==> src/rtl/testbasic14_source.sv <==
// Single-slot source stage: captures a signed sample, wraps it with a
// sign flag and an alternating read/write mode, and offers it downstream.
package testbasic14_types;
  typedef enum logic {
    READ  = 1'b0,
    WRITE = 1'b1
  } mode_e;

  typedef struct packed {
    mode_e              mode;
    logic signed [31:0] x;
    logic               y;
  } CompoundType;
endpackage

module testbasic14_source
  import testbasic14_types::*;
(
  input  logic               clk,
  input  logic               rst,
  input  logic signed [31:0] val_in,
  input  logic               val_in_sync,
  output logic               val_in_notify,
  output CompoundType        c_out,
  input  logic               c_out_sync,
  output logic               c_out_notify,
  output logic [15:0]        tx_count
);

  typedef enum logic {
    SECTION_FETCH = 1'b0,
    SECTION_SEND  = 1'b1
  } section_e;

  section_e    section_reg, section_next;
  CompoundType c_out_reg, c_out_next;
  mode_e       mode_reg, mode_next;
  logic        val_in_notify_reg, val_in_notify_next;
  logic        c_out_notify_reg, c_out_notify_next;
  logic [15:0] tx_count_reg, tx_count_next;

  always_ff @(posedge clk or negedge rst) begin
    if (!rst) begin
      section_reg       <= SECTION_FETCH;
      c_out_reg         <= '{mode: READ, x: 32'sd0, y: 1'b0};
      mode_reg          <= READ;
      val_in_notify_reg <= 1'b1;
      c_out_notify_reg  <= 1'b0;
      tx_count_reg      <= 16'h0000;
    end else begin
      section_reg       <= section_next;
      c_out_reg         <= c_out_next;
      mode_reg          <= mode_next;
      val_in_notify_reg <= val_in_notify_next;
      c_out_notify_reg  <= c_out_notify_next;
      tx_count_reg      <= tx_count_next;
    end
  end

  // Every output comes straight from a register, so inputs only act at the edge.
  always_comb begin
    section_next       = section_reg;
    c_out_next         = c_out_reg;
    mode_next          = mode_reg;
    val_in_notify_next = val_in_notify_reg;
    c_out_notify_next  = c_out_notify_reg;
    tx_count_next      = tx_count_reg;
    case (section_reg)
      SECTION_FETCH: begin
        if (val_in_sync) begin
          c_out_next.x       = val_in;
          c_out_next.y       = val_in[31];
          c_out_next.mode    = mode_reg;
          val_in_notify_next = 1'b0;
          c_out_notify_next  = 1'b1;
          section_next       = SECTION_SEND;
        end
      end
      SECTION_SEND: begin
        // val_in_sync is deliberately not looked at here.
        if (c_out_sync) begin
          c_out_notify_next  = 1'b0;
          val_in_notify_next = 1'b1;
          mode_next          = (mode_reg == READ) ? WRITE : READ;
          tx_count_next      = tx_count_reg + 16'd1;
          section_next       = SECTION_FETCH;
        end
      end
      default: section_next = SECTION_FETCH;
    endcase
  end

  assign val_in_notify = val_in_notify_reg;
  assign c_out_notify  = c_out_notify_reg;
  assign c_out         = c_out_reg;
  assign tx_count      = tx_count_reg;

endmodule

==> config.mk <==
export PLATFORM = ihp-sg13g2
export DESIGN_NAME = testbasic14_source
export DESIGN_NICKNAME = d
export VERILOG_FILES = /design/src/rtl/testbasic14_source.sv
export SDC_FILE = /design/constraint.sdc
export NUM_CORES = 1
export LEC_CHECK = 0
export ABC_AREA = 1
export CAP_MARGIN = 15
export CORE_MARGIN = 20
export CORE_UTILIZATION = 46
export CTS_CLUSTER_SIZE = 6
export DETAILED_ROUTE_END_ITERATION = 8
export DONT_BUFFER_PORTS = 1
export SLEW_MARGIN = 20
export SYNTH_ARGS = -nofsm -noshare
export SYNTH_HDL_FRONTEND = slang
export SYNTH_SLANG_ARGS = --single-unit
export TNS_END_PERCENT = 1
==> constraint.sdc <==
create_clock -name clk -period 3.3 [get_ports clk]
set_input_delay 0.99 -clock clk [delete_from_list [all_inputs] [get_ports clk]]
set_output_delay 0.99 -clock clk [all_outputs]
set_load 0.01 [all_outputs]
==> flow_metrics.tcl, run 1 <==
set metrics [dict create \
    run_status "finished clean" \
    sw_frac_of_total_pct 18.4 \
    post_synthesis_cells 152 \
    grt_first_pass_wirelength_um 9890 \
    initial_utilization_pct 48.2 \
    yosysSeqAreaShare_pct 68.2 \
    setup_slack_ns 1.24 \
    drv_fanout 0 \
    htree_num_levels 3 \
    timing.critical_path.fanout_max 6 \
    layout_cell_share_with_drive_strength_beyond_1_pct 8.54 \
    initialDrtViolationCount 45 \
    worst_ep_required_time_ns 3.41 \
    cts_setup_buffers 0 \
    crit-reg2reg-launch "tx_count[0]$_DFFE_PN0P_" \
    p_leak_nw 271 \
    worstSetupStartpointType "input pin" \
    area_growth_syn_to_layout_pct 3.86 \
    critical_path.cell_chain "nand2_2 > inv_4 > nand4_1 > nor3_2 > nand3_1 > nor3_2 > nand3_1 > xnor2_1" \
    setup-violations-final 0 \
    std_cell_rows 23 \
    avgRoutedWirePerCell_um 39.9 \
    holdWs_ns 0.284 \
    drt_pass1_iterations 3 \
    max_freq_mhz 486 \
    core_um2 7890 \
    dieArea_um2 17100 \
    final_min_period_over_clock_period_pct 62.4 \
    pwr-share-comb_pct 8.0 \
    grt_overflow_total 0 \
    clock_edge_transition_at_the_registers_on_the_reported_setup_and_hold_paths_ns 0.05 \
    cp-end-kind "register" \
    root_buffer_selected_by_cts "buf_4" \
    syn_area_per_cell_um2 25.0 \
    synthesis.area_um2 3800 \
    grt_max_degree 54 \
    data_arrival_time_at_the_worst_slack_endpoint_ns 2.17 \
    synth_warnings 1 \
    vias 1091 \
    most_common_cell_after_layout_fill_and_taps_aside "dfrbpq_1" \
    power.switching_mw 0.272 \
    antenna_left 0 \
    max_slew_margin_pct 91.2 \
    fp.dieW_um 131 \
    worst_path_dominant_cell_family "simple AND/OR/NAND/NOR gates" \
    detailedPlace.worstSlack_ns 1.00 \
    irDropWorstVdd_mv 1.18 \
    timing.final.max_slew_violations 0 \
    largest_register_ff_count 33 \
    gpl.final_weighted_congestion 0.540 \
    power_density_nw_per_um2 375 \
    worst_pin_slew_ns 0.220 \
    dp_hpwl_um 5250 \
    clkLatencyLatePin_ns 0.23 \
    startpoint "c_out_sync" \
    final_area_um2 3950 \
    cts_hold_buffers 0 \
    maxCapViolCount 0 \
    share_seq_of_total_power_pct 76.6 \
    critPathBufInv 1 \
    route.detailed.drc 0 \
    hold_start "mode_reg$_DFFE_PN0P_" \
    internal_power_mw 1.21 \
    synth.net_count 188 \
    finalWorstPathRequiredPeriod_ns 2.06 \
    top_level_ports 88 \
    number_of_hold_violations_in_the_final_report 0 \
    yosys.cell_types.count 17 \
    layout_common_cells "dfrbpq_1 (53), mux2_1 (33), inv_1 (17)" \
    post_drt_via_cell_ratio 6.65 \
    worst-setup-path-type "in -> reg" \
    cell_with_the_largest_stage_delay_on_the_worst_path "nand4_1" \
    buffers_on_ports 0 \
    number_of_synthesized_register_bits 53 \
    tritoncts "built" \
    critPathMaxStageDelay_ns 0.22 \
    chipHeight_um 131 \
    final_nets 199 \
    totalWireLength_um 6540 \
    min-delay-path-class "reg -> reg" \
    pwr-share-clk_pct 15.4 \
    dpl-instance-area_um2 3800 \
    fin_worst_skew_ns 0.00221 \
    totalPowerFinal_mw 1.48 \
    num_antenna_cells 0 \
    cts-root-to-sink-buffers 2 \
    num-fill-cells 417 \
    number_of_antenna_violations_at_the_first_check_in_global_routing 0 \
    clkSinkCount 53 \
    tap-cell-count 0 \
    rsz0062_at_grt "false" \
    final.setup.tns_ns 0 \
    via_count_of_the_first_global_routing_pass 1254 \
    cts-buffers-inserted 9 \
    gr-usage-all-layers_pct 5.44 \
    post_cts.resized_instances 0 \
]
routing by layer:
layer	up-vias	GRT usage, %	wire [um]
Metal5	-	0	0
Metal1	571	-	-
Metal3	4	8.35	2810
Metal4	0	0	15
Metal2	516	14.2	3720
cells by family after synthesis:
group                     count (synthesis)  share of synthesized area, %
AOI/OAI and AO/OA                         8                          1.91
DFF                                      53                          68.2
muxes                                    33                          15.7
xor gates and xnor gates                 11                          4.20
buffers and inverters                    20                          3.24
and+or+nand+nor                          27                          6.68
power groups by stage:
stage | Combinational (mW) | Sequential [mW] | Clock (mW)
2_1_floorplan | 0.104 | 1.11 | 0
3_3_place_gp | 0.115 | 1.15 | 0
3_5_place_dp | 0.119 | 1.15 | 0
4_1_cts | 0.121 | 1.14 | 0.240
5_1_grt | 0.132 | 1.15 | 0.258
6_report | 0.119 | 1.14 | 0.228
synth_stat cells, drive strengths merged:
| cell | instances | area (um2) |
|---|---|---|
| dfrbpq | 53 | 2600 |
| mux2 | 33 | 599 |
| inv | 15 | 87.1 |
| xnor2 | 10 | 145 |
| nand2 | 9 | 68.9 |
| buf | 5 | 36.3 |
| nor3 | 5 | 67.1 |
| o21ai | 5 | 45.4 |
| nor2b | 4 | 36.3 |
| a21oi | 3 | 27.2 |
| nand3 | 3 | 27.2 |
| nand4 | 3 | 32.7 |
| nor2 | 3 | 21.8 |
| xor2 | 1 | 14.5 |
metrics by stage:
stage | utilization [%] | instances
after floorplan | - | 152
after global placement | 48.2 | 152
after detailed placement | 48.2 | 152
after CTS | 50.1 | 164
after global routing | 50.1 | 164
final | 50.1 | 164
area by class of cell:
class	instances	area [um2]	area share, %
clock buffers	9	131	3.31
clock inverters	3	16.3	0.413
inverters	15	87.1	2.20
multi-input cells	79	1090	27.5
flip-flops and latches	53	2600	65.7
repair buffers	5	36.3	0.918
path summary, 6_finish.rpt:
path,to,slack [ns],cells after the start
setup / recovery,tx_count[15]$_DFFE_PN0P_,1.24,8
hold / removal,mode_reg$_DFFE_PN0P_,0.28,1
setup reg to reg,tx_count[15]$_DFFE_PN0P_,1.68,8
hold reg to reg,mode_reg$_DFFE_PN0P_,0.28,1
max in group asynchronous,c_out[15]$_DFFE_PN0P_,2.38,0
min in group asynchronous,tx_count[3]$_DFFE_PN0P_,0.86,0
Note: power is estimated with default switching activity, not from simulation.
==> inputs of run 2 (changes only) <==
==> constraint.sdc (replaced) <==
create_clock -name clk -period 1.98 [get_ports clk]
set_input_delay 0.594 -clock clk [delete_from_list [all_inputs] [get_ports clk]]
set_output_delay 0.594 -clock clk [all_outputs]
set_load 0.01 [all_outputs]
==> flow_metrics.tcl, run 2 (synthesis results as in run 1) <==
set metrics [dict create \
    min-delay-path-class "reg -> reg" \
    number_of_hold_violations_in_the_final_report 0 \
    drv_fanout 0 \
    cts-buffers-inserted 9 \
    gpl.final_weighted_congestion 0.540 \
    irDropWorstVdd_mv 9.70 \
    initialDrtViolationCount 41 \
    run_status "finished clean" \
    clkLatencyLatePin_ns 0.23 \
    worstSetupStartpointType "input pin" \
    cp-end-kind "register" \
    post_drt_via_cell_ratio 6.62 \
    max_freq_mhz 626 \
    root_buffer_selected_by_cts "buf_4" \
    htree_num_levels 3 \
    totalWireLength_um 6600 \
    std_cell_rows 23 \
    cts_hold_buffers 0 \
    buffers_on_ports 0 \
    timing.final.max_slew_violations 0 \
    core_um2 7890 \
    fp.dieW_um 131 \
    detailedPlace.worstSlack_ns 0.157 \
    placed_cells 153 \
    area_growth_syn_to_layout_pct 4.05 \
    top_level_ports 88 \
    rsz0062_at_grt "false" \
    cts_setup_buffers 0 \
    multi_input_area_um2 1090 \
    dieArea_um2 17100 \
    power_density_nw_per_um2 625 \
    finalWorstPathRequiredPeriod_ns 1.60 \
    critPathBufInv 1 \
    most_common_cell_after_layout_fill_and_taps_aside "dfrbpq_1" \
    register_area_um2 2600 \
    layout_common_cells "dfrbpq_1 (53), mux2_1 (33), inv_1 (17)" \
    setup-violations-final 0 \
    maxCapViolCount 0 \
    final_nets 200 \
    worst_path_dominant_cell_family "simple AND/OR/NAND/NOR gates" \
    fin_worst_skew_ns 0.00190 \
    critPathMaxStageDelay_ns 0.23 \
    setup_slack_ns 0.382 \
    grt_first_pass_wirelength_um 9910 \
    final.setup.tns_ns 0 \
    totalPowerFinal_mw 2.48 \
    worst-setup-path-type "in -> reg" \
    gr-usage-all-layers_pct 5.48 \
    layout_cell_share_with_drive_strength_beyond_1_pct 8.48 \
    worst_pin_slew_ns 0.229 \
    fin_util_pct 50.2 \
    tap-cell-count 0 \
    avgRoutedWirePerCell_um 40.0 \
    via_count_of_the_first_global_routing_pass 1223 \
    data_arrival_time_at_the_worst_slack_endpoint_ns 1.72 \
    vias 1092 \
    drt_pass1_iterations 2 \
    worst_ep_required_time_ns 2.10 \
    grt_overflow_total 0 \
    antenna_left 0 \
    final_min_period_over_clock_period_pct 80.7 \
    max_slew_margin_pct 90.9 \
    largest_register_ff_count 33 \
    timing.critical_path.fanout_max 6 \
    cell_with_the_largest_stage_delay_on_the_worst_path "nand4_1" \
    clock_edge_transition_at_the_registers_on_the_reported_setup_and_hold_paths_ns 0.05 \
    num-fill-cells 406 \
    number_of_antenna_violations_at_the_first_check_in_global_routing 0 \
    cts-root-to-sink-buffers 2 \
    grt_max_degree 54 \
    clkSinkCount 53 \
    tritoncts "built" \
    critical_path.cell_chain "nand2_2 > inv_4 > nand4_1 > nor3_2 > nand3_1 > nor3_2 > nand3_1 > xnor2_1" \
    num_antenna_cells 0 \
    initial_utilization_pct 48.2 \
    dp_hpwl_um 5220 \
    post_cts.resized_instances 0 \
    route.detailed.drc 0 \
    p_leak_nw 271 \
    non_filler_instances 165 \
    chipHeight_um 131 \
]
==> run 2: final cells by class <==
cell class | instances | share of cell area (%)
flip-flops and latches | 53 | 65.6
multi-input cells | 79 | 27.4
clock buffers | 9 | 3.30
inverters | 15 | 2.20
repair buffers | 6 | 1.10
clock inverters | 3 | 0.412
==> run 2: final timing paths <==
| path | slack (ns) | cells after the start | start | to |
|---|---|---|---|---|
| min in group asynchronous | 0.46 | 0 | rst | tx_count[3]$_DFFE_PN0P_ |
| worst min register to register | 0.28 | 1 | mode_reg$_DFFE_PN0P_ | mode_reg$_DFFE_PN0P_ |
| worst min-delay path | 0.28 | 1 | mode_reg$_DFFE_PN0P_ | mode_reg$_DFFE_PN0P_ |
| max in group asynchronous | 1.49 | 0 | rst | c_out[31]$_DFFE_PN0P_ |
| worst max register to register | 0.43 | 8 | tx_count[0]$_DFFE_PN0P_ | tx_count[15]$_DFFE_PN0P_ |
| worst max-delay path | 0.38 | 8 | c_out_sync | tx_count[15]$_DFFE_PN0P_ |
==> run 2: where the power goes <==
part           switching [mW]  internal (mW)  total, mW
combinational          0.0727          0.122      0.195
sequential              0.168           1.72       1.89
clock                   0.218          0.172      0.390
==> run 2: layer usage <==
layer	GRT usage, %	wire length (um)	vias up
Metal1	-	-	576
Metal2	14.8	3810	513
Metal3	8.05	2780	3
Metal4	0	14	0
Metal5	0	0	-
==> run 2: metrics by stage <==
stage	hold WS (ns)	instance area (um2)
after CTS	0.288	3960
final	0.284	3960
after detailed placement	0.275	3810
after floorplan	0.260	3800
after global routing	0.300	3960
after global placement	0.279	3810
==> inputs of run 3 (changes only) <==
--- a/config.mk
+++ b/config.mk
@@ -5,7 +5,7 @@
 export SDC_FILE = /design/constraint.sdc
 export NUM_CORES = 1
 export LEC_CHECK = 0
-export ABC_AREA = 1
+export ABC_AREA = 0
 export CAP_MARGIN = 15
 export CORE_MARGIN = 20
 export CORE_UTILIZATION = 46
==> constraint.sdc (replaced) <==
create_clock -name clk -period 1.5 [get_ports clk]
set_input_delay 0.45 -clock clk [delete_from_list [all_inputs] [get_ports clk]]
set_output_delay 0.45 -clock clk [all_outputs]
set_load 0.01 [all_outputs]
==> flow_metrics.tcl, run 3 <==
set metrics [dict create \
    crit_path_end "tx_count[15]$_DFFE_PN0P_" \
    layout_common_cells "dfrbpq_1 (53), mux2_1 (33), xnor2_1 (11)" \
    holdWs_ns 0.284 \
    initial_utilization_pct 48.2 \
    post-synth-top-count-cell "dfrbpq_1" \
    routed_wl_metal4_um 7 \
    crit-reg2reg-launch "tx_count[0]$_DFFE_PN0P_" \
    cts_hold_buffers 0 \
    cts-root-to-sink-buffers 2 \
    dp_hpwl_um 5280 \
    root_buffer_selected_by_cts "buf_4" \
    data_arrival_time_at_the_worst_slack_endpoint_ns 1.34 \
    ff_to_ff_path_depth 4 \
    detailedPlace.worstSlack_ns 0.135 \
    clock_edge_transition_at_the_registers_on_the_reported_setup_and_hold_paths_ns 0.05 \
    setup-violations-final 0 \
    gpl.final_weighted_congestion 0.609 \
    buffers_on_ports 0 \
    core_um2 7850 \
    power.switching_mw 0.600 \
    synthesis.area_um2 3780 \
    via_count_of_the_first_global_routing_pass 1144 \
    timing.critical_path.fanout_max 5 \
    pwr-share-clk_pct 15.6 \
    run_status "finished clean" \
    p_leak_nw 265 \
    r2r_setup_slack_ns 0.28 \
    worst_r2r_endpoint "tx_count[15]$_DFFE_PN0P_" \
    chipHeight_um 131 \
    synthTopCellsByCount "dfrbpq_1 (53), mux2_1 (33), xnor2_1 (11), xor2_1 (6)" \
    max_freq_mhz 821 \
    startpoint "tx_count[0]$_DFFE_PN0P_" \
    std_cell_rows 23 \
    syn_area_per_cell_um2 27.0 \
    vias 1064 \
    avgRoutedWirePerCell_um 42.8 \
    power_density_nw_per_um2 828 \
    route.detailed.drc 0 \
    dieArea_um2 17100 \
    netlist.area_leader.share_pct 68.7 \
    synthFlopType "dfrbpq_1" \
    num_antenna_cells 0 \
    gr-usage-all-layers_pct 5.45 \
    number_of_synthesized_register_bits 53 \
    cell_type_contributing_the_most_total_cell_area_after_synthesis "dfrbpq_1" \
    most_common_cell_after_layout_fill_and_taps_aside "dfrbpq_1" \
    tritoncts "built" \
    worst_pin_slew_ns 0.242 \
    drt_pass1_iterations 2 \
    post_drt_via_cell_ratio 6.91 \
    drt_metal2_wl_um 3540 \
    layout_cell_share_with_drive_strength_beyond_1_pct 9.74 \
    netlist_top_cells_area "dfrbpq_1 (69%), mux2_1 (16%), xnor2_1 (4.2%)" \
    number_of_hold_violations_in_the_final_report 0 \
    cp-end-kind "register" \
    drv_fanout 0 \
    max_slew_margin_pct 90.3 \
    post_synthesis_cells 140 \
    final_nets 189 \
    routed-wl-metal3_um 3050 \
    worst-setup-path-type "reg -> reg" \
    clkSinkCount 53 \
    irDropWorstVdd_mv 2.50 \
    sw_frac_of_total_pct 18.3 \
    cts-buffers-inserted 9 \
    grt_first_pass_wirelength_um 9550 \
    fin_worst_skew_ns 0.00489 \
    number_of_antenna_violations_at_the_first_check_in_global_routing 0 \
    timing.final.max_slew_violations 0 \
    synth.net_count 176 \
    worst_ep_required_time_ns 1.62 \
    setup_slack_ns 0.282 \
    grt_max_degree 54 \
    internal_power_mw 2.68 \
    top_level_ports 88 \
    yosysSeqAreaShare_pct 68.7 \
    post_cts.resized_instances 0 \
    rsz0062_at_grt "false" \
    synth_warnings 1 \
    initialDrtViolationCount 37 \
    grt_overflow_total 0 \
    tap-cell-count 0 \
    final.setup.tns_ns 0 \
    pwr-share-comb_pct 7.4 \
    cts_setup_buffers 0 \
    largest_register_ff_count 33 \
    final_min_period_over_clock_period_pct 81.2 \
    maxCapViolCount 0 \
    yosys.cell_types.count 17 \
    htree_num_levels 3 \
    totalWireLength_um 6600 \
    share_seq_of_total_power_pct 77.0 \
    antenna_left 0 \
    area_growth_syn_to_layout_pct 4.80 \
    worstSetupStartpointType "register" \
    fp.dieW_um 131 \
    min-delay-path-class "reg -> reg" \
    finalWorstPathRequiredPeriod_ns 1.22 \
    clkLatencyLatePin_ns 0.24 \
]
-- run 3: layer usage --
metal / track usage, % / up-vias / share of wire, %
Metal3: 8.71 / 2 / 46
Metal1: - / 549 / -
Metal2: 13.7 / 513 / 54
Metal4: 0 / 0 / 0.11
Metal5: 0 / - / 0
-- run 3: cell families after synthesis --
logic type                Yosys count  synth area share [%]
xor gates and xnor gates           17                  6.53
AOI/OAI and AO/OA                   2                 0.480
buffers and inverters               9                  1.58
muxes                              33                  15.8
DFF                                53                  68.7
and+or+nand+nor                    26                  6.87
-- run 3: cell type report --
cell class / instances / area, um2
clock inverter: 3 / 16.3
timing repair buffer: 7 / 72.6
sequential: 53 / 2600
fill: 417 / 3880
inverter: 4 / 21.8
clock buffer: 9 / 131
multi-input combinational: 78 / 1120
-- run 3: worst min-delay path by stage --
stage | from | to | slack [ns] | cells after the start
finish | mode_reg$_DFFE_PN0P_ | mode_reg$_DFFE_PN0P_ | 0.28 | 1
global route | rst | tx_count[7]$_DFFE_PN0P_ | 0.30 | 0
CTS | mode_reg$_DFFE_PN0P_ | mode_reg$_DFFE_PN0P_ | 0.29 | 1
detailed placement | mode_reg$_DFFE_PN0P_ | mode_reg$_DFFE_PN0P_ | 0.28 | 1
global placement | mode_reg$_DFFE_PN0P_ | mode_reg$_DFFE_PN0P_ | 0.27 | 1
floorplan | mode_reg$_DFFE_PN0P_ | mode_reg$_DFFE_PN0P_ | 0.26 | 1
-- run 3: power groups by stage --
stage	Combinational (mW)	Sequential, mW	Clock, mW
floorplan	0.213	2.47	0
global placement	0.236	2.56	0
detailed placement	0.249	2.56	0
CTS	0.248	2.54	0.529
global route	0.270	2.56	0.576
finish	0.243	2.53	0.512
-- run 3: stage by stage --
| stage | power, mW | util (%) | std cells | instance area (um2) |
|---|---|---|---|---|
| 2_1_floorplan | 2.68 | - | 140 | 3780 |
| 3_3_place_gp | 2.80 | 48.6 | 142 | 3810 |
| 3_5_place_dp | 2.81 | 48.6 | 142 | 3810 |
| 4_1_cts | 3.32 | 50.5 | 154 | 3960 |
| 5_1_grt | 3.40 | 50.5 | 154 | 3960 |
| 6_report | 3.28 | 50.5 | 154 | 3960 |
-- run 3: worst max-delay path: stages (launching register included) --
cell	delay, ns
dfrbpq_1	0.27
nand4_1	0.25
nor4_2	0.29
nand4_1	0.18
xnor2_1	0.11
